`config.mk`:
```
export PLATFORM = asap7
export DESIGN_NAME = dlfloat_operand_loader
export DESIGN_NICKNAME = d
export VERILOG_FILES = /design/src/rtl/dlfloat_operand_loader.sv
export SDC_FILE = /design/constraint.sdc
export NUM_CORES = 1
export LEC_CHECK = 0
export BUFFER_PORTS_ARGS = -buffer_cell BUFx2_ASAP7_75t_R
export CORE_UTILIZATION = 40
export CORNER = BC
export DETAILED_ROUTE_END_ITERATION = 8
export PLACE_DENSITY_LB_ADDON = 0.25
export SLEW_MARGIN = 25
export SYNTH_ARGS = -nofsm -noshare
export SYNTH_HDL_FRONTEND = slang
export SYNTH_SLANG_ARGS = --single-unit
```
`constraint.sdc`:
```
# times in ps, capacitances in fF
create_clock -name clk -period 215 [get_ports clk]
set_input_delay 10.75 -clock clk [delete_from_list [all_inputs] [get_ports clk]]
set_output_delay 10.75 -clock clk [all_outputs]
set_load 2 [all_outputs]
```
`src/rtl/dlfloat_operand_loader.sv`:
```
// rtl/dlfloat_operand_loader.sv - byte-stream to DLFloat16 operand-pair loader with FWFT FIFO
//
// Purpose: assembles (a, b) DLFloat16 operand pairs from a byte stream, queues
// them together with in-band accumulator-clear tokens in a first-word-fall-through
// FIFO, and presents the FIFO head to the MAC with a valid/ready handshake.
// Optional build macro: DLF_OPERAND_CHECK_EN flushes denormal operands to 0x0000
// at push time and reports it in err_status[2].
//
// Ports:
//   clk, rst_n                       clock, asynchronous active-low reset
//   in_byte, in_valid, in_cmd        data/command byte input, qualified by in_valid
//   in_ready                         loader can take a byte (FIFO not full)
//   out_a, out_b, out_clr            FIFO head: operands and clear-token flag
//   out_valid, out_ready             FIFO head handshake
//   err_status                       sticky: [0] frame abort, [1] unknown cmd, [2] denormal flushed
//   fifo_count                       current number of queued entries

module dlfloat_operand_loader #(
    parameter int FIFO_DEPTH = 4,
    parameter int MSB_FIRST  = 1
) (
    input  logic                        clk,
    input  logic                        rst_n,
    input  logic [7:0]                  in_byte,
    input  logic                        in_valid,
    input  logic                        in_cmd,
    output logic                        in_ready,
    output logic [15:0]                 out_a,
    output logic [15:0]                 out_b,
    output logic                        out_clr,
    output logic                        out_valid,
    input  logic                        out_ready,
    output logic [2:0]                  err_status,
    output logic [$clog2(FIFO_DEPTH):0] fifo_count
);

    localparam int AW = $clog2(FIFO_DEPTH);
    localparam logic [AW:0]   DEPTH   = (AW + 1)'(FIFO_DEPTH);
    localparam logic [AW:0]   CNT_ONE = (AW + 1)'(1);
    localparam logic [AW-1:0] PTR_ONE = AW'(1);

    localparam logic [7:0] CMD_NOP     = 8'h00;
    localparam logic [7:0] CMD_CLR     = 8'h01;
    localparam logic [7:0] CMD_CLR_ERR = 8'h02;

    typedef enum logic [1:0] {
        A_HI = 2'd0,
        A_LO = 2'd1,
        B_HI = 2'd2,
        B_LO = 2'd3
    } asm_state_t;

    asm_state_t state_q, state_d;

    // first_q holds the first-arriving byte of the operand in progress; a_q holds
    // the completed operand a while b is being collected.
    logic [7:0]  first_q;
    logic [15:0] a_q;
    logic [2:0]  err_q, err_d;

    logic        byte_acc;
    logic        data_acc;
    logic        cmd_acc;
    logic        push;
    logic        pop;
    logic        push_clr;
    logic [15:0] push_a;
    logic [15:0] push_b;

    logic [32:0]   mem [FIFO_DEPTH];
    logic [AW-1:0] wr_ptr;
    logic [AW-1:0] rd_ptr;
    logic [AW:0]   count;

    // The state names describe position in the frame (first/second byte of each
    // operand); MSB_FIRST only decides which half of the word the first byte is.
    function automatic logic [15:0] join_bytes(input logic [7:0] first, input logic [7:0] second);
        if (MSB_FIRST != 0) begin
            return {first, second};
        end
        return {second, first};
    endfunction

`ifdef DLF_OPERAND_CHECK_EN
    function automatic logic is_denormal(input logic [15:0] v);
        return (v[14:9] == 6'd0) && (v[8:0] != 9'd0);
    endfunction
`endif

    // in_ready depends only on the registered occupancy, so a pop in the same
    // cycle never opens a slot early and a push while full cannot happen.
    assign in_ready  = (count != DEPTH);
    assign out_valid = (count != '0);
    assign byte_acc  = in_valid & in_ready;
    assign data_acc  = byte_acc & ~in_cmd;
    assign cmd_acc   = byte_acc & in_cmd;
    assign pop       = out_valid & out_ready;

    assign out_clr    = mem[rd_ptr][32];
    assign out_a      = mem[rd_ptr][31:16];
    assign out_b      = mem[rd_ptr][15:0];
    assign err_status = err_q;
    assign fifo_count = count;

    always_comb begin
        state_d  = state_q;
        err_d    = err_q;
        push     = 1'b0;
        push_clr = 1'b0;
        push_a   = '0;
        push_b   = '0;

        if (cmd_acc) begin
            // A command mid-frame throws away the partial pair but still runs.
            if (state_q != A_HI) begin
                err_d[0] = 1'b1;
            end
            state_d = A_HI;
            case (in_byte)
                CMD_NOP: begin
                end
                CMD_CLR: begin
                    push     = 1'b1;
                    push_clr = 1'b1;
                end
                CMD_CLR_ERR: begin
                    // Also wipes an abort flagged by this very byte.
                    err_d = 3'b000;
                end
                default: begin
                    err_d[1] = 1'b1;
                end
            endcase
        end else if (data_acc) begin
            case (state_q)
                A_HI: state_d = A_LO;
                A_LO: state_d = B_HI;
                B_HI: state_d = B_LO;
                B_LO: begin
                    state_d = A_HI;
                    push    = 1'b1;
                    push_a  = a_q;
                    push_b  = join_bytes(first_q, in_byte);
                end
                default: state_d = A_HI;
            endcase
        end

`ifdef DLF_OPERAND_CHECK_EN
        if (push && is_denormal(push_a)) begin
            push_a   = 16'h0000;
            err_d[2] = 1'b1;
        end
        if (push && is_denormal(push_b)) begin
            push_b   = 16'h0000;
            err_d[2] = 1'b1;
        end
`endif
    end

    always_ff @(posedge clk or negedge rst_n) begin
        if (!rst_n) begin
            state_q <= A_HI;
            first_q <= '0;
            a_q     <= '0;
            err_q   <= '0;
        end else begin
            state_q <= state_d;
            err_q   <= err_d;
            if (data_acc) begin
                if (state_q == A_HI || state_q == B_HI) begin
                    first_q <= in_byte;
                end
                if (state_q == A_LO) begin
                    a_q <= join_bytes(first_q, in_byte);
                end
            end
        end
    end

    // Storage is cleared on reset so the head outputs read zero while empty.
    // Pointers are AW bits wide, so they wrap at FIFO_DEPTH by overflow.
    always_ff @(posedge clk or negedge rst_n) begin
        if (!rst_n) begin
            for (int i = 0; i < FIFO_DEPTH; i++) begin
                mem[i] <= '0;
            end
            wr_ptr <= '0;
            rd_ptr <= '0;
            count  <= '0;
        end else begin
            if (push) begin
                mem[wr_ptr] <= {push_clr, push_a, push_b};
                wr_ptr      <= wr_ptr + PTR_ONE;
            end
            if (pop) begin
                rd_ptr <= rd_ptr + PTR_ONE;
            end
            case ({push, pop})
                2'b10:   count <= count + CNT_ONE;
                2'b01:   count <= count - CNT_ONE;
                default: count <= count;
            endcase
        end
    end

endmodule

```
`asap7_excerpts/config.mk`:
```
# Some lines of asap7/config.mk
# A value set with ?= is a default, which the design's own settings replace.
export DONT_USE_CELLS          = *x1p*_ASAP7* *xp*_ASAP7*
export DONT_USE_CELLS          += SDF* ICG*
export IO_PLACER_H             ?= M4
export IO_PLACER_V             ?= M5
export PLACE_DENSITY ?= 0.60
export MIN_ROUTING_LAYER       ?= M2
export MIN_CLK_ROUTING_LAYER   ?= M4
export MAX_ROUTING_LAYER       ?= M7
```
`asap7_excerpts/tech.lef`:
```
# Some lines of asap7/lef/asap7_tech_1x_201209.lef
LAYER M1
  TYPE ROUTING ;
  DIRECTION VERTICAL ;
  PITCH 0.036 ;
  WIDTH 0.018 ;
END M1
LAYER M2
  TYPE ROUTING ;
  DIRECTION HORIZONTAL ;
  WIDTH 0.018 ;
  PITCH 0.045 0.036 ;
END M2
LAYER M3
  TYPE ROUTING ;
  DIRECTION VERTICAL ;
  PITCH 0.036 ;
  WIDTH 0.018 ;
END M3
LAYER M4
  TYPE ROUTING ;
  DIRECTION HORIZONTAL ;
  PITCH 0.048 ;
  WIDTH 0.024 ;
END M4
LAYER M5
  TYPE ROUTING ;
  DIRECTION VERTICAL ;
  PITCH 0.048 ;
  WIDTH 0.024 ;
END M5
LAYER M6
  TYPE ROUTING ;
  DIRECTION HORIZONTAL ;
  PITCH 0.064 ;
  WIDTH 0.032 ;
END M6
LAYER M7
  TYPE ROUTING ;
  DIRECTION VERTICAL ;
  PITCH 0.064 ;
  WIDTH 0.032 ;
  TYPE ROUTING ;
  DIRECTION VERTICAL ;
END M7
# Some lines of asap7/lef/asap7sc7p5t_28_R_1x_220121a.lef
SITE asap7sc7p5t
  CLASS CORE ;
  SIZE 0.054 BY 0.270 ;
END asap7sc7p5t
```
`asap7_excerpts/setRC.tcl`:
```
# Some lines of asap7/setRC.tcl
# Resistance in kohm and capacitance in fF, per um of wire. Final timing uses extracted values instead.
set_layer_rc -layer M2 -resistance 4.62311E-02 -capacitance 1.84542E-01
set_layer_rc -layer M3 -resistance 3.63251E-02 -capacitance 1.53955E-01
set_layer_rc -layer M4 -resistance 2.03083E-02 -capacitance 1.89434E-01
set_layer_rc -layer M5 -resistance 1.93005E-02 -capacitance 1.71593E-01
set_layer_rc -layer M6 -resistance 1.18619E-02 -capacitance 1.76146E-01
set_layer_rc -layer M7 -resistance 1.25311E-02 -capacitance 1.47030E-01
set_wire_rc -signal -resistance 3.23151E-02 -capacitance 1.73323E-01
set_wire_rc -clock -resistance 5.13971E-02 -capacitance 1.44549E-01
```
`asap7_excerpts/cells.lib`:
```
/* Parts of the Liberty data used for synthesis and timing (excerpt, values as in the source). It
   holds, for a selection of cell families, the type with the most total area after synthesis (run
   1). Some cells of the worst setup path after synthesis (run 1) are included. Some of that path's
   arcs have their delay table, in full. The other tables are samples, cut to their first index
   points. All files have the units and conditions of the first. Other cells, attributes and tables
   are omitted. */
/* asap7/lib/NLDM/asap7sc7p5t_AO_RVT_FF_nldm_211120.lib.gz */
library (asap7sc7p5t_AO_RVT_FF_nldm_211120) {
  delay_model : table_lookup;
  capacitive_load_unit (1,ff);
  leakage_power_unit : "1pW";
  time_unit : "1ps";
  voltage_unit : "1V";
  input_threshold_pct_fall : 50;
  input_threshold_pct_rise : 50;
  nom_temperature : 0;
  nom_voltage : 0.77;
  output_threshold_pct_fall : 50;
  output_threshold_pct_rise : 50;
  slew_lower_threshold_pct_fall : 10;
  slew_lower_threshold_pct_rise : 10;
  slew_upper_threshold_pct_fall : 90;
  slew_upper_threshold_pct_rise : 90;
  operating_conditions (PVT_0P77V_0C) {
    process : 1;
    temperature : 0;
    voltage : 0.77;
  }
  cell (AO21x1_ASAP7_75t_R) {
    area : 0.08748;
    leakage_power () {
      value : 82.0151;
    }
    pin (Y) {
      direction : output;
      function : "(A1 * A2) + (B)";
    }
    pin (A1) {
      direction : input;
      capacitance : 0.620008;
    }
    pin (A2) {
      direction : input;
      capacitance : 0.634173;
    }
    pin (B) {
      direction : input;
      capacitance : 0.634463;
    }
  }
}
/* asap7/lib/NLDM/asap7sc7p5t_INVBUF_RVT_FF_nldm_220122.lib.gz */
library (asap7sc7p5t_INVBUF_RVT_FF_nldm_211120) {
  lu_table_template (delay_template_7x7_x1) {
    variable_1 : input_net_transition;
    variable_2 : total_output_net_capacitance;
  }
  cell (BUFx4f_ASAP7_75t_R) {
    area : 0.11664;
    pin (Y) {
      direction : output;
      function : "A";
      timing () {
        related_pin : "A";
        timing_sense : positive_unate;
        timing_type : combinational;
        cell_fall (delay_template_7x7_x1) {
          index_1 ("5, 10, 20, 40, 80, 160, 320");
          index_2 ("2.88, 5.76, 11.52, 23.04, 46.08, 92.16, 184.32");
          values ( \
            "12.8191, 15.0062, 18.7808, 25.7411, 39.3084, 66.2967, 120.204", \
            "14.5053, 16.6978, 20.4654, 27.4395, 41.0018, 67.9863, 121.897", \
            "17.5658, 19.7144, 23.497, 30.4303, 44.0261, 70.997, 124.906", \
            "22.1217, 24.4244, 28.3201, 35.3996, 48.9658, 75.9369, 129.852", \
            "28.497, 30.9928, 35.071, 42.2038, 55.8164, 82.6524, 136.587", \
            "37.385, 40.1285, 44.4614, 51.7337, 65.3104, 92.2917, 146.166", \
            "50.1911, 53.2921, 58.1079, 65.806, 79.5884, 106.472, 160.174" \
          );
        }
      }
    }
    pin (A) {
      direction : input;
      capacitance : 1.08995;
    }
  }
}
/* asap7/lib/NLDM/asap7sc7p5t_OA_RVT_FF_nldm_211120.lib.gz */
library (asap7sc7p5t_OA_RVT_FF_nldm_211120) {
  lu_table_template (delay_template_7x7_x1) {
    variable_1 : input_net_transition;
    variable_2 : total_output_net_capacitance;
  }
  power_lut_template (power_template_7x7_x1) {
    variable_1 : input_transition_time;
    variable_2 : total_output_net_capacitance;
  }
  cell (OAI21x1_ASAP7_75t_R) {
    area : 0.11664;
    pin (Y) {
      direction : output;
      function : "(!A1 * !A2) + (!B)";
      timing () {
        related_pin : "A2";
        timing_sense : negative_unate;
        timing_type : combinational;
        cell_fall (delay_template_7x7_x1) {
          index_1 ("5, 10, 20, 40, 80, 160, 320");
          index_2 ("0.72, 1.44, 2.88, 5.76, 11.52, 23.04, 46.08");
          values ( \
            "6.1407, 7.62529, 10.5357, 16.291, 27.7669, 50.6991, 96.5487", \
            "7.03989, 8.62288, 11.5487, 17.3292, 28.7951, 51.7664, 97.5718", \
            "8.36556, 10.1542, 13.3661, 19.3591, 30.8321, 53.7934, 99.5353", \
            "10.1684, 12.3779, 16.1787, 22.8269, 34.9538, 57.8568, 103.512", \
            "12.2802, 15.118, 19.957, 28.0669, 41.8763, 65.9036, 111.606", \
            "14.4928, 18.3007, 24.6923, 35.2034, 52.0272, 79.6169, 127.832", \
            "16.2646, 21.3055, 29.7408, 43.5864, 65.4117, 99.0525, 155.253" \
          );
        }
      }
    }
    pin (A1) {
      direction : input;
      capacitance : 1.23921;
    }
    pin (A2) {
      direction : input;
      capacitance : 1.07892;
    }
    pin (B) {
      direction : input;
      capacitance : 1.37889;
    }
  }
  cell (OAI22x1_ASAP7_75t_R) {
    area : 0.1458;
    leakage_power () {
      value : 120.078;
    }
    pin (Y) {
      direction : output;
      function : "(!A1 * !A2) + (!B1 * !B2)";
      internal_power () {
        related_pin : "B2";
        when : "(!A1 * A2 * !B1)";
        rise_power (power_template_7x7_x1) {
          index_1 ("5, 10");
          index_2 ("0.72, 1.44");
          values ( \
            "0.504092, 0.50543", \
            "0.495454, 0.495867" \
          );
        }
      }
    }
    pin (A1) {
      direction : input;
      capacitance : 1.19764;
    }
    pin (A2) {
      direction : input;
      capacitance : 1.33519;
    }
    pin (B1) {
      direction : input;
      capacitance : 1.10439;
    }
    pin (B2) {
      direction : input;
      capacitance : 1.24926;
    }
  }
}
/* asap7/lib/NLDM/asap7sc7p5t_SEQ_RVT_FF_nldm_220123.lib */
library (asap7sc7p5t_SEQ_RVT_FF_nldm_220123) {
  lu_table_template (delay_template_7x7) {
    variable_1 : input_net_transition;
    variable_2 : total_output_net_capacitance;
  }
  power_lut_template (passive_power_template_7x1) {
    variable_1 : input_transition_time;
  }
  cell (DFFASRHQNx1_ASAP7_75t_R) {
    area : 0.37908;
    leakage_power () {
      value : 190.671;
    }
    pin (QN) {
      direction : output;
      function : "IQN";
      timing () {
        related_pin : "CLK";
        timing_sense : non_unate;
        timing_type : rising_edge;
        cell_fall (delay_template_7x7) {
          index_1 ("5, 10, 20, 40, 80, 160, 320");
          index_2 ("0.72, 1.44, 2.88, 5.76, 11.52, 23.04, 46.08");
          values ( \
            "36.5224, 40.4407, 46.7566, 56.3899, 71.9257, 99.6584, 153.253", \
            "38.0546, 41.9779, 48.2945, 57.9249, 73.4601, 101.169, 154.744", \
            "40.8568, 44.7739, 51.0991, 60.73, 76.2625, 103.966, 157.508", \
            "45.0069, 48.9207, 55.2367, 64.8754, 80.4174, 108.155, 161.747", \
            "50.5199, 54.4289, 60.7485, 70.3828, 85.9414, 113.695, 167.257", \
            "57.7569, 61.6462, 67.9493, 77.5765, 93.1119, 120.851, 174.49", \
            "66.8251, 70.6945, 76.9778, 86.5942, 102.135, 129.85, 183.41" \
          );
        }
      }
    }
    pin (CLK) {
      direction : input;
      capacitance : 0.503152;
      internal_power () {
        when : "(!D * !RESETN * !SETN * !QN)";
        rise_power (passive_power_template_7x1) {
          index_1 ("5, 10");
          values ( \
            "0.3345, 0.32966" \
          );
        }
      }
    }
    pin (D) {
      direction : input;
      capacitance : 0.623429;
    }
    pin (RESETN) {
      direction : input;
      capacitance : 0.802909;
    }
    pin (SETN) {
      direction : input;
      capacitance : 1.16446;
    }
    ff (IQN,IQNN) {
      clear : "!SETN";
      clocked_on : "CLK";
      next_state : "!D";
      preset : "!RESETN";
    }
  }
}
```
# Yosys cells after proc, flatten, opt, wreduce, memory -nomap -nowiden
# Index checks and enable logic that the tools add are counted.
# op_classes
add_sub_neg	4
mul	0
div	0
order_cmp	3
eq_ne	8
n_shift	0
mux	24
bitwise_logic	8
reduce_logical	14
# ops
op	n
$bwmux W132	1
$mux W33	3
$mux W16	6
$bmux W33 S2	1
$demux W33 S2	1
$eq A8 B1 Y1 const B	1
$eq A8 B2 Y1 const B	1
$logic_not A8 Y1	1
$pmux W2 S4	1
$reduce_and A2 Y1	4
$reduce_bool A2 Y1	4
$mux W1	7
$eq A2 B2 Y1 const B	3
$ge A3 B3 Y1 const B	2
$not A2 Y3	2
$pmux W3 S2	1
$add A2 B1 Y2 const B	2
$and A1 B1 Y1	4
$eq A2 B1 Y1 const B	2
$mux W2	2
$add A3 B1 Y3 const B	1
$lt A3 B1 Y1 const B	1
$ne A3 B3 Y1 const B	1
$reduce_bool A3 Y1	1
7 further kinds	8
# totals
ff_bits	167
latch_bits	0
mem_bits_rw	0
rom_bits	0
inputBits	13
output_inout_bits	41
wordCells	73
memories	0

# Logic depth before layout (Yosys ltp)
# Gate-level depths: netlist (run 1).
# logic_depth
ltp_word	7
ltp_mapped	8
depth_no_buf	5

# Worst setup path after synthesis (run 1)
# No wires, ideal clock.
# synth_timing
kind	register to register
from	register count[0], in the netlist fifo_count[0]
to	register mem[66] (netlist name)
setup_time_ps	15.6
arrival_ps	188.9
required_ps	199.4
setup_slack_ps	10.5
path_stages_with_launch	9
path_buffers	4
synth_period_minus_slack_ps	204.5
cell_sequence	DFFASRHQNx1 -> BUFx3 -> NAND2x1 -> OAI21x1 -> BUFx3 -> OR4x1 -> BUFx3 -> BUFx4f -> OAI22x1
# synth_via
elab_chain_cells	6
word_cells_on_any_way	9
cone_classes	eq/ne (1); mux (5); bitwise (3)
# synth_lines
item	line_no	rtl
from (decl)	73	logic [AW:0] count;
from (signal assigned)	200	2'b10: count <= count + CNT_ONE;
from (signal assigned)	201	2'b01: count <= count - CNT_ONE;
from (signal assigned)	202	default: count <= count;
$ne A3 B3 Y1 *	92	assign in_ready = (count != DEPTH);
$and A1 B1 Y1 *	94	assign byte_acc = in_valid & in_ready;
$and A1 B1 Y1	95	assign data_acc = byte_acc & ~in_cmd;
$mux W16	134	end else if (data_acc) begin
$mux W16	113	if (cmd_acc) begin
$bwmux W132	193	mem[wr_ptr] <= {push_clr, push_a, push_b};
to (signal, indexed assignment)	193	
to (decl)	70	logic [32:0] mem [FIFO_DEPTH];
# Mark *: on every way between the ends. The rest lies on a longest branch, timed or not.
# A chain may end at the register's enable or synchronous reset.

# Worst setup path in the final report (run 1)
# layout_timing
from	register rd_ptr[0]
to	output out_b[4]
# layout_via
elab_chain_cells	4
# layout_lines
item	line_no	rtl
from (decl)	72	logic [AW-1:0] rd_ptr;
from (signal assigned)	197	rd_ptr <= rd_ptr + PTR_ONE;
$not A2 Y3 (not written as such)	101	assign out_b = mem[rd_ptr][15:0];
$bmux W33 S2	101	
$mux W33 (not written as such) (2 in a row)	101	
to (decl)	29	output logic [15:0] out_b,
# No other way between the ends. The select of a mux whose other input is x is not followed.

# The excerpt's cells in the synthesized netlist (run 1)
# synth_cell_usage
cell_type	n	total_area_um2
DFFASRHQNx1	167	63.306
OAI22x1	114	16.621
AO21x1	61	5.336
OAI21x1	28	3.266
BUFx4f	3	0.350
other types (26)	346	30.326
total	719	119.206

# Slew, load and delay along the worst setup path after synthesis (run 1)
# No wires, ideal clock.
# synth_path_start
kind	register to register
launch_clk_at_ps	0.0
# synth_path_arcs
cell_type	pins	edges	input_transition_ps	load_fF	cell_delay_ps	out_arrival_ps
DFFASRHQNx1	CLK -> QN	rise -> fall	0.0	0.69	34.8	34.8
BUFx3	A -> Y	fall -> fall	14.2	6.36	19.9	54.7
NAND2x1	A -> Y	fall -> rise	13.8	2.87	16.6	71.4
OAI21x1	A2 -> Y	rise -> fall	24.5	3.67	15.7	87.0
BUFx3	A -> Y	fall -> fall	23.5	7.45	23.5	110.5
OR4x1	C -> Y	fall -> fall	15.8	0.69	26.8	137.3
BUFx3	A -> Y	fall -> fall	10.3	5.94	18.3	155.6
BUFx4f	A -> Y	fall -> fall	13.1	13.34	22.5	178.1
OAI22x1	A2 -> Y	fall -> rise	19.9	0.62	10.7	188.9
# synth_path_end
arrival_ps	188.9
required_ps	199.4
setup_slack_ps	10.5

==> metrics, run 1 <==
synthesized area=119 um^2; post-synthesis compound-gate area fraction=0.281; fraction of layout cells with a size suffix above 1=0.277; core area=293 um^2; XOR/XNOR Fraction of Synth Area=0.00807; flops & latches, synth=167; crit-path cells=BUFx6f, BUFx12f, NAND2x1, OA211x2, AO21x1, BUFx3; first-pass GRT wire length=between 4 and 5 mm; pre-CTS setup slack=around 12 ps; diode count=0; RePlAce Congestion=~0.55; relative slew slack=0.630; full die area=between 300 and 400 um^2; Yosys top cell by area=DFFASRHQNx1; total power=~5.1 mW; DR WL/cell=2.50 um; Tot GR Track Use=0.0929; final wirelength=2.77 mm; Period minus WS final=236 ps; Max Clk Rate=4240 MHz; Root Driver=BUFx4; status=complete, but fails checks; Initial DRC Count=176; fraction of the mapped netlist area in adder cells=0; PnR worst setup slack=-21.0 ps; IO buf count=between 50 and 60; violated checks=setup timing; Via-to-Cell Ratio=around 7.5; post-synthesis sequential area ratio=0.531; RSZ-0062 raised after global routing=true; hold_ws=0.911 ps; Final HPWL DP=1.74 mm; worst clock skew=4.43 ps; buffers and inverters on the worst path=3; Synth Instances=719; WP data required=between 200 and 250 ps; CTS Buf Count=17; max-cap violations=0; synth top area cells=DFFASRHQNx1 (53%), OAI22x1 (14%), AO21x1 (4.5%), BUFx2 (4.0%), OA211x2 (3.5%); CTS tree=built; drt first pass iters=4; Crit path largest cell delay=46 ps; Critical Path Start Type=flip-flop; Syn Area/Cell=0.166 um^2; M3 Usage GRT=0.191; VDD IR max=~0.0086 V; Simple-Gate Fraction of Synth Area=0.0964; starting density of the core=0.407; busiest grt layer=M2; Pwr Density=35800 mW/mm^2; # fillers=1505; DRT antenna net count=0; # IOs=54; M2 GRT Util=0.227; global route total overflow=0; CP delay by family, top=buffers and inverters; clock sinks=about 170; Clk pin slew, worst setup/hold paths=15 ps; CP Capture Type=primary output; largest family of logic cells by synthesized area=compound AO/OA/AOI/OAI gates; largest net degree at the start of global routing=35; via count=about 8300; critical path fanouts, max=9; fin crit share=1.10; Die H=19.3 um; Crit-path slowest cell=DFFASRHQNx1; Synth top area share=0.531; synth unique cells=31; Slew Viols, Final=0; Final Util=0.485; Critical Path AT=~230 ps; worst-skew pair later-pin latency=64 ps; fin nets=roughly 980; M4 Use GR=0.0204; worst-margin pin slew=118 ps; FP Rows=between 60 and 70; YS warnings=1; Setup violations, final=33; area grow syn2layout=19.3%; critical path type=reg2out; CTS Buffer Depth=2; final hold viol count=0; Pleak=79.2 nW; H-tree Lvls=4; DRC=0; Hold Crit Class=in2reg; Die X=19.3 um; vias in the first global route=7276
cell usage in the layout, fill, tap and decap left out, types with 2 or more instances in the layout:
master | synthesis | final
DFFASRHQNx1 | 167 | 167
TIEHIx1 | 1 | 167
OAI22x1 | 114 | 114
INVx1 | 64 | 63
AO21x1 | 61 | 61
BUFx2 | 65 | 58
BUFx3 | 3 | 56
OA211x2 | 36 | 36
NAND2x1 | 37 | 35
OR2x2 | 31 | 31
OAI21x1 | 28 | 28
NOR2x1 | 26 | 26
BUFx6f | 8 | 22
AO32x1 | 16 | 16
BUFx10 | 0 | 16
AND2x2 | 10 | 10
AOI21x1 | 9 | 9
OR4x1 | 6 | 6
XNOR2x2 | 6 | 6
OR3x1 | 5 | 5
INVx5 | 0 | 5
AND2x4 | 4 | 4
OA21x2 | 4 | 4
BUFx4f | 3 | 4
BUFx12f | 2 | 4
AOI211x1 | 3 | 3
AND3x1 | 3 | 3
INVx4 | 0 | 3
INVx3 | 0 | 3
NAND2x2 | 0 | 2
OR5x1 | 2 | 2
metrics by stage:
stage | std cells | area [um^2] | setup TNS [ps]
after floorplan | 885 | 126 | 0
after global placement | 1031 | 132 | 0
after detailed placement | 1031 | 132 | 0
after CTS | 1101 | 142 | -576
after global routing | 1105 | 142 | -801
final | 1105 | 142 | -591
repair_timing:
item | 4_1_cts | 5_1_grt
setup endpoints to repair | 33 | 34
setup buffers | 3 | 2
hold buffers | 29 | 2
gates resized for setup | 52 | 3
endpoints found under the hold margin | 100 | 3
gates cloned | 6 | 0
pin swaps | 1 | 1
worst reg2reg max path, delay by kind of cell, from the launching register on:
family,cells,stage delay [ps]
buffers and inverters,2,47
and+or+nand+nor,2,56
AOI/OAI and AO/OA,2,37
DFF,1,45
final timing paths:
check                                     startpoint                     end  slack (ps)  depth (start not counted)
max                            rd_ptr[0]$_DFFE_PN0P_                out_b[4]         -21                          6
min                                           in_cmd  state_q[0]$_DFFE_PN0P_         0.9                          5
max reg2reg                fifo_count[0]$_DFFE_PN0P_     mem[36]$_DFFE_PN0P_          14                          6
min reg2reg                      mem[82]$_DFFE_PN0P_     mem[82]$_DFFE_PN0P_          38                          1
max in group asynchronous                      rst_n     mem[59]$_DFFE_PN0P_         150                          6
min in group asynchronous                      rst_n  state_q[0]$_DFFE_PN0P_           8                          6
sequential cells by signal, indices dropped and copies added (netlist names):
register    flops
wr_ptr          2
first_q         8
rd_ptr          2
fifo_count      3
state_q         2
mem           132
err_status      2
a_q            16
power breakdown:
part / leakage, nW / internal [mW] / switching [mW]
registers: 20.6 / 1.51 / 0.372
logic: 54.1 / 1.17 / 1.01
clock network: 4.48 / 0.533 / 0.487
total: 79.2 / 3.21 / 1.87
cells in the mapped netlist, drive strengths merged:
master       n
DFFASRHQN  167
OAI22      114
BUF         81
INV         64
AO21        62
NAND2       37
OA211       36
OR2         31
OAI21       28
NOR2        26
AO32        16
AND2        14
AOI21        9
OR4          6
XNOR2        6
OR3          5
OA21         4
AND3         3
AOI211       3
OR5          2
AND4         1
NAND3        1
OA22         1
TIEHI        1
TIELO        1
cell type report:
cell class                 instances  area, um^2  share of cell area
tap                              126        3.67              0.0258
inverter                          64        2.81              0.0198
clock inverter                    12        1.31             0.00923
timing repair buffer             143        13.8              0.0969
sequential                       167        63.3               0.445
tie                              168        7.35              0.0517
multi-input combinational        405        46.1               0.324
clock buffer                      20        3.85              0.0271
metal layers:
layer | up-vias | wire [um]
M7 | - | 0
M6 | 0 | 0
M5 | 0 | 39
M4 | 52 | 275
M3 | 552 | 1410
M2 | 4858 | 1050
M1 | 2835 | -
kinds of logic (layout without fill, tap and decap cells):
group / Yosys count / after routing
AO/OA/AOI/OAI: 273 / 273
XOR/XNOR: 6 / 6
buffers and inverters: 145 / 239
flip-flops: 167 / 167
other: 2 / 168
AND/OR/NAND/NOR: 126 / 126
No activity file was read; power rests on OpenSTA's default activity.
==> run 2: changes to the inputs <==
--- a/config.mk
+++ b/config.mk
@@ -9,8 +9,9 @@
 export CORE_UTILIZATION = 40
 export CORNER = BC
 export DETAILED_ROUTE_END_ITERATION = 8
+export MAX_ROUTING_LAYER = M5
 export PLACE_DENSITY_LB_ADDON = 0.25
-export SLEW_MARGIN = 25
+export SLEW_MARGIN = 20
 export SYNTH_ARGS = -nofsm -noshare
 export SYNTH_HDL_FRONTEND = slang
 export SYNTH_SLANG_ARGS = --single-unit
==> run 2 against run 1 <==
Effect of this change:
- the flow finishes with violations (hold timing, setup timing)
- sequential power about the same
- hold slack worse by 1.3 ps
- sequential share of layout area down 0.36 points
- clock skew up 1.1 ps
- highest routed layer unchanged
- critical path type unchanged
- die area unchanged
- power down 0.42%
- register-to-register slack worse by 7 ps
- critical endpoint is now out_b[14]
==> metrics, run 2 (synthesis results as in run 1) <==
Hold Path Sink=mem[6]$_DFFE_PN0P_ (was state_q[0]$_DFFE_PN0P_); cell area after layout=143 um^2 (was 142 um^2); Max Clk Rate=4170 MHz (was 4240 MHz); hold_ws=-0.404 ps (was 0.911 ps); M3 WL post-DR=1.37 mm (was 1.41 mm); drt first pass iters=4 (unchanged); Crit-path slowest cell=DFFASRHQNx1 (unchanged); Pwr Density=35300 mW/mm^2 (was 35800 mW/mm^2); CTS Buffer Depth=2 (unchanged); worst reg2reg setup slack=7 ps (was 14 ps); worst-margin pin slew=114 ps (was 118 ps); FP Rows=63 (unchanged); Hold Crit Class=in2reg (unchanged); worst clock skew=5.51 ps (was 4.43 ps); DP Cell Count=1029 (was 1031); final wirelength=2.70 mm (was 2.77 mm); Pleak=79.3 nW (was 79.2 nW); fraction of layout cells with a size suffix above 1=0.279 (was 0.277); Final Util=0.489 (was 0.485); vias in the first global route=7176 (was 7276); Clk pin slew, worst setup/hold paths=15 ps (about the same); Critical Path AT=229 ps (was 225 ps); starting density of the core=0.407 (unchanged); RePlAce Congestion=0.591 (was 0.546); M2 wire length=1.04 mm (was 1.05 mm); Largest Register=mem (unchanged); status=complete, but fails checks (unchanged); relative slew slack=0.642 (was 0.630); Largest register FFs=132 (unchanged); WP data required=204 ps (about the same); area grow syn2layout=20.2% (was 19.3%); Slew Viols, Final=0 (unchanged); diode count=0 (unchanged); Root Driver=BUFx4 (unchanged); DR WL/cell=2.44 um (was 2.50 um); pre-CTS setup slack=11.8 ps (was 11.9 ps); DP Area=132 um^2 (about the same); violated checks=hold timing, setup timing (was setup timing); biggest regs=mem (132), a_q (16), first_q (8) (unchanged); r2r endpoint=fifo_count[1]$_DFFE_PN0P_ (was mem[36]$_DFFE_PN0P_); setup TNS=-723 ps (was -591 ps); clock sinks=167 (unchanged); # fillers=1486 (was 1505); full die area=371 um^2 (unchanged); Final HPWL DP=1.74 mm (about the same); worst r2r path cells=7 (was 6); DRC=0 (unchanged); final hold viol count=1 (was 0); DRT antenna net count=0 (unchanged); RSZ-0062 raised after global routing=true (unchanged); H-tree Lvls=4 (unchanged); hold depth=5 (unchanged); global route total overflow=0 (unchanged); via count=8024 (was 8297); first-pass GRT wire length=4.13 mm (was 4.22 mm); buffers and inverters on the worst path=3 (unchanged); critical path type=reg2out (unchanged); PnR worst setup slack=-24.9 ps (was -21.0 ps); Setup violations, final=33 (unchanged); fin crit share=1.12 (was 1.10); Initial DRC Count=202 (was 176); VDD IR max=0.00986 V (was 0.00862 V); CP delay by family, top=buffers and inverters (unchanged); worst hold start=in_byte[6] (was in_cmd); core area=293 um^2 (unchanged); Critical Path Start Type=flip-flop (unchanged); Die H=19.3 um (unchanged); Via-to-Cell Ratio=7.25 (was 7.51); commonest non-fill, non-tap cells in the layout=DFFASRHQNx1 (167), TIEHIx1 (167), OAI22x1 (114) (unchanged); worst-skew pair later-pin latency=64 ps (about the same); Period minus WS final=240 ps (was 236 ps); WL M4=252 um (was 275 um); fin nets=980 (was 979); CTS tree=built (unchanged); # IOs=54 (unchanged); Crit path largest cell delay=50 ps (was 46 ps); CP Capture Type=primary output (unchanged); largest net degree at the start of global routing=64 (was 35); IO buf count=52 (unchanged); worst reg2reg startpoint=fifo_count[1]$_DFFE_PN0P_ (was fifo_count[0]$_DFFE_PN0P_); crit-path cells=BUFx6f, BUFx12f, NAND2x1, OA211x2, AO21x1, BUFx3 (unchanged); total power=5.06 mW (was 5.08 mW); max-cap violations=0 (unchanged); CTS Buf Count=17 (unchanged); Finished Layout Cells=1106 (was 1105); Die X=19.3 um (unchanged); Tot GR Track Use=0.118 (was 0.0929); critical path fanouts, max=24 (was 9)
==> run 2: cell types whose count changed in the layout (fill, tap and decap cells not counted), sizes merged <==
cell,delta
CKINVDC,+6
BUF,-1
INV,-4
==> run 2: final cells by class <==
type,count,area (um^2),share of cell area
tie cells,168,7.35,0.0513
well taps,126,3.67,0.0256
clock inverters,14,2.99,0.0209
flip-flops and latches,167,63.3,0.442
clock buffers,18,3.60,0.0251
multi-input cells,405,46.2,0.322
inverters,64,2.80,0.0195
repair buffers,144,13.4,0.0935
==> run 2: power breakdown <==
group | internal, mW | switching [mW]
Combinational | 1.14 | 0.993
Clock | 0.526 | 0.527
Sequential | 1.51 | 0.373
Total | 3.17 | 1.89
==> run 2: routing by layer <==
metal | vias to the layer above | global-route usage | part of all wire
M6 | 0 | - | 0
M3 | 494 | 0.183 | 0.51
M2 | 4652 | 0.222 | 0.39
M5 | 0 | 0.0150 | 0.014
M7 | - | - | 0
M4 | 41 | 0.0220 | 0.093
M1 | 2837 | - | -
==> run 2: worst max path at each step <==
stage | endpoint | startpoint | cells after the start | slack, ps
after floorplan | mem[66]$_DFFE_PN0P_ | fifo_count[0]$_DFFE_PN0P_ | 8 | 11
after global placement | mem[19]$_DFFE_PN0P_ | in_byte[4] | 6 | 14
after detailed placement | mem[20]$_DFFE_PN0P_ | in_byte[4] | 6 | 12
after CTS | out_a[2] | rd_ptr[0]$_DFFE_PN0P_ | 6 | -22
after global routing | out_b[14] | rd_ptr[0]$_DFFE_PN0P_ | 6 | -34
final | out_b[14] | rd_ptr[0]$_DFFE_PN0P_ | 6 | -25
==> run 2: tightest hold or removal path, cell delays in order <==
cell and delay [ps]:
BUFx2 10, BUFx2 12, BUFx2 12, BUFx3 15, AO32x1 17
==> run 2: what timing repair did <==
action / CTS / global route
setup buffers: 3 / 5
pin swaps: 0 / 5
cloned: 1 / 2
gates resized for setup: 41 / 4
endpoints found under the setup margin: 33 / 39
hold buffers: 29 / 5
endpoints found under the hold margin: 209 / 18
==> run 3: changes to the inputs <==
--- a/config.mk
+++ b/config.mk
@@ -11,6 +11,7 @@
 export DETAILED_ROUTE_END_ITERATION = 8
 export MAX_ROUTING_LAYER = M5
 export PLACE_DENSITY_LB_ADDON = 0.25
+export RECOVER_POWER = 25
 export SLEW_MARGIN = 20
 export SYNTH_ARGS = -nofsm -noshare
 export SYNTH_HDL_FRONTEND = slang
==> run 3 against run 2 <==
Effect of this change:
- the flow still finishes with violations (hold timing, setup timing)
- clock power about the same
- final area down 0.11%
- first-iteration DRC count unchanged
- maximum frequency down 0.12%
- via count is essentially flat
- clock skew increased by 0.28 ps
- hold slack barely moved
- sequential share of layout area hardly changed
- flip-flop and latch count did not move
- critical path type unchanged
- critical endpoint unchanged
- largest power group unchanged
- highest routed layer unchanged
==> metrics, run 3 (synthesis results as in run 1) <==
full die area=371 um^2 (unchanged); largest net degree at the start of global routing=64 (unchanged); CP delay by family, top=buffers and inverters (unchanged); # fillers=1487 (was 1486); final hold viol count=1 (unchanged); fin crit share=1.12 (about the same); vias in the first global route=7176 (unchanged); worst-margin pin slew=225 ps (was 114 ps); Die H=19.3 um (unchanged); PnR worst setup slack=-25.2 ps (was -24.9 ps); worst r2r path cells=7 (unchanged); fraction of layout cells with a size suffix above 1=0.279 (unchanged); fin nets=980 (unchanged); area grow syn2layout=20.1% (was 20.2%); worst clock skew=5.80 ps (was 5.51 ps); critical path fanouts, max=24 (unchanged); Initial DRC Count=202 (unchanged); Pwr Density=35400 mW/mm^2 (was 35300 mW/mm^2); worst-skew pair later-pin latency=65 ps (was 64 ps); hold depth=5 (unchanged); worst hold start=in_byte[6] (unchanged); starting density of the core=0.407 (unchanged); diode count=0 (unchanged); global route total overflow=0 (unchanged); CTS Buffer Depth=2 (unchanged); first-pass GRT wire length=4.13 mm (unchanged); RePlAce Congestion=0.591 (unchanged); hold_ws=-0.410 ps (was -0.404 ps); Tot GR Track Use=0.118 (unchanged); RSZ-0062 raised after global routing=true (unchanged); CTS tree=built (unchanged); VDD IR max=0.00986 V (about the same); status=complete, but fails checks (unchanged); max-cap violations=0 (unchanged); Hold Path Sink=mem[6]$_DFFE_PN0P_ (unchanged); relative slew slack=0.295 (was 0.642); drt first pass iters=4 (unchanged); Setup violations, final=33 (unchanged); Critical Path AT=229 ps (about the same); pre-CTS setup slack=11.8 ps (unchanged); Clk pin slew, worst setup/hold paths=15 ps (about the same); setup TNS=-732 ps (was -723 ps); r2r endpoint=fifo_count[1]$_DFFE_PN0P_ (unchanged); Crit path largest cell delay=50 ps (about the same); CP Launch Point=rd_ptr[0]$_DFFE_PN0P_ (unchanged); commonest non-fill, non-tap cells in the layout=DFFASRHQNx1 (167), TIEHIx1 (167), OAI22x1 (114) (unchanged); Critical Path Start Type=flip-flop (unchanged); FP Rows=63 (unchanged); Largest Register=mem (unchanged); biggest regs=mem (132), a_q (16), first_q (8) (unchanged); via count=8016 (was 8024); Period minus WS final=240 ps (about the same); worst reg2reg startpoint=fifo_count[0]$_DFFE_PN0P_ (was fifo_count[1]$_DFFE_PN0P_); Slew Viols, Final=0 (unchanged); clock sinks=167 (unchanged); Crit-path slowest cell=DFFASRHQNx1 (unchanged); # IOs=54 (unchanged); buffers and inverters on the worst path=3 (unchanged); worst reg2reg setup slack=6 ps (was 7 ps); Pleak=79.1 nW (was 79.3 nW); area of the multi-input gates=46.2 um^2 (unchanged); crit-path cells=BUFx6f, BUFx12f, NAND2x1, OA211x2, AO21x1, BUFx3 (unchanged); CTS Buf Count=17 (unchanged); Largest register FFs=132 (unchanged); WP data required=204 ps (about the same); top layer in use=M5 (unchanged); Max Clk Rate=4160 MHz (was 4170 MHz); WL M4=252 um (unchanged); cell area after layout=143 um^2 (about the same); CP Capture Type=primary output (unchanged); M3 WL post-DR=1.37 mm (about the same); DR WL/cell=2.44 um (about the same); IO buf count=52 (unchanged); DRT antenna net count=0 (unchanged); final wirelength=2.70 mm (about the same); Root Driver=BUFx4 (unchanged); H-tree Lvls=4 (unchanged); core area=293 um^2 (unchanged); Final HPWL DP=1.74 mm (unchanged); register area=63.3 um^2 (unchanged); M2 wire length=1.04 mm (unchanged); Hold Crit Class=in2reg (unchanged); violated checks=hold timing, setup timing (unchanged); DP Area=132 um^2 (unchanged); critical path type=reg2out (unchanged); Die X=19.3 um (unchanged); DRC=0 (unchanged); Via-to-Cell Ratio=7.25 (about the same)
## run 3: cell types whose count changed in the layout (fill, tap and decap cells not counted)
cell	previous run	this run
BUFx2	59	62
BUFx3	61	60
BUFx6f	18	16
## run 3: per-layer routing
layer / global-route usage / vias to the layer above
M1: - / 2837
M2: 0.222 / 4646
M3: 0.183 / 492
M4: 0.0220 / 41
M5: 0.0150 / 0
M6: - / 0
M7: - / -
## run 3: final cells by class
class / instances / share of cell area
Multi-Input combinational cell: 405 / 0.323
Timing Repair Buffer: 144 / 0.0925
Clock buffer: 18 / 0.0252
Tap cell: 126 / 0.0257
Tie cell: 168 / 0.0513
Clock inverter: 14 / 0.0209
Sequential cell: 167 / 0.442
Inverter: 64 / 0.0196
## run 3: repair_timing
item	CTS	global route
endpoints found under the hold margin	209	18
cloned	1	2
pin swaps	0	5
setup buffers	3	5
hold buffers	29	5
gates resized for setup	41	4
setup endpoints to repair	33	39
## run 3: where the power goes
group          internal (mW)  switching (mW)  total (mW)
logic                   1.14           0.993        2.13
registers               1.51           0.373        1.88
clock network          0.526           0.527        1.05
total                   3.17            1.89        5.06
## run 3: worst max path at each step
stage / end / slack (ps) / depth (start not counted)
floorplan: mem[66]$_DFFE_PN0P_ / 11 / 8
global placement: mem[19]$_DFFE_PN0P_ / 14 / 6
detailed placement: mem[20]$_DFFE_PN0P_ / 12 / 6
CTS: out_a[2] / -22 / 6
global route: out_b[14] / -34 / 6
finish: out_b[14] / -25 / 6
## run 3: through the flow
step           power (mW)   util  cells
6_report             5.06  0.489   1106
5_1_grt              5.23  0.489   1106
4_1_cts              5.05  0.485   1094
3_5_place_dp         3.85  0.451   1029
3_3_place_gp         3.85  0.451   1029
2_1_floorplan        3.42      -    885
## run 3: worst reg2reg max path, stage delays in order, from the launching register on
cell and delay [ps]:
DFFASRHQNx1 46, NAND2x1 18, OAI21x1 20, BUFx3 26
AO21x2 29, OR4x1 32, NAND3x1 12, BUFx2 15
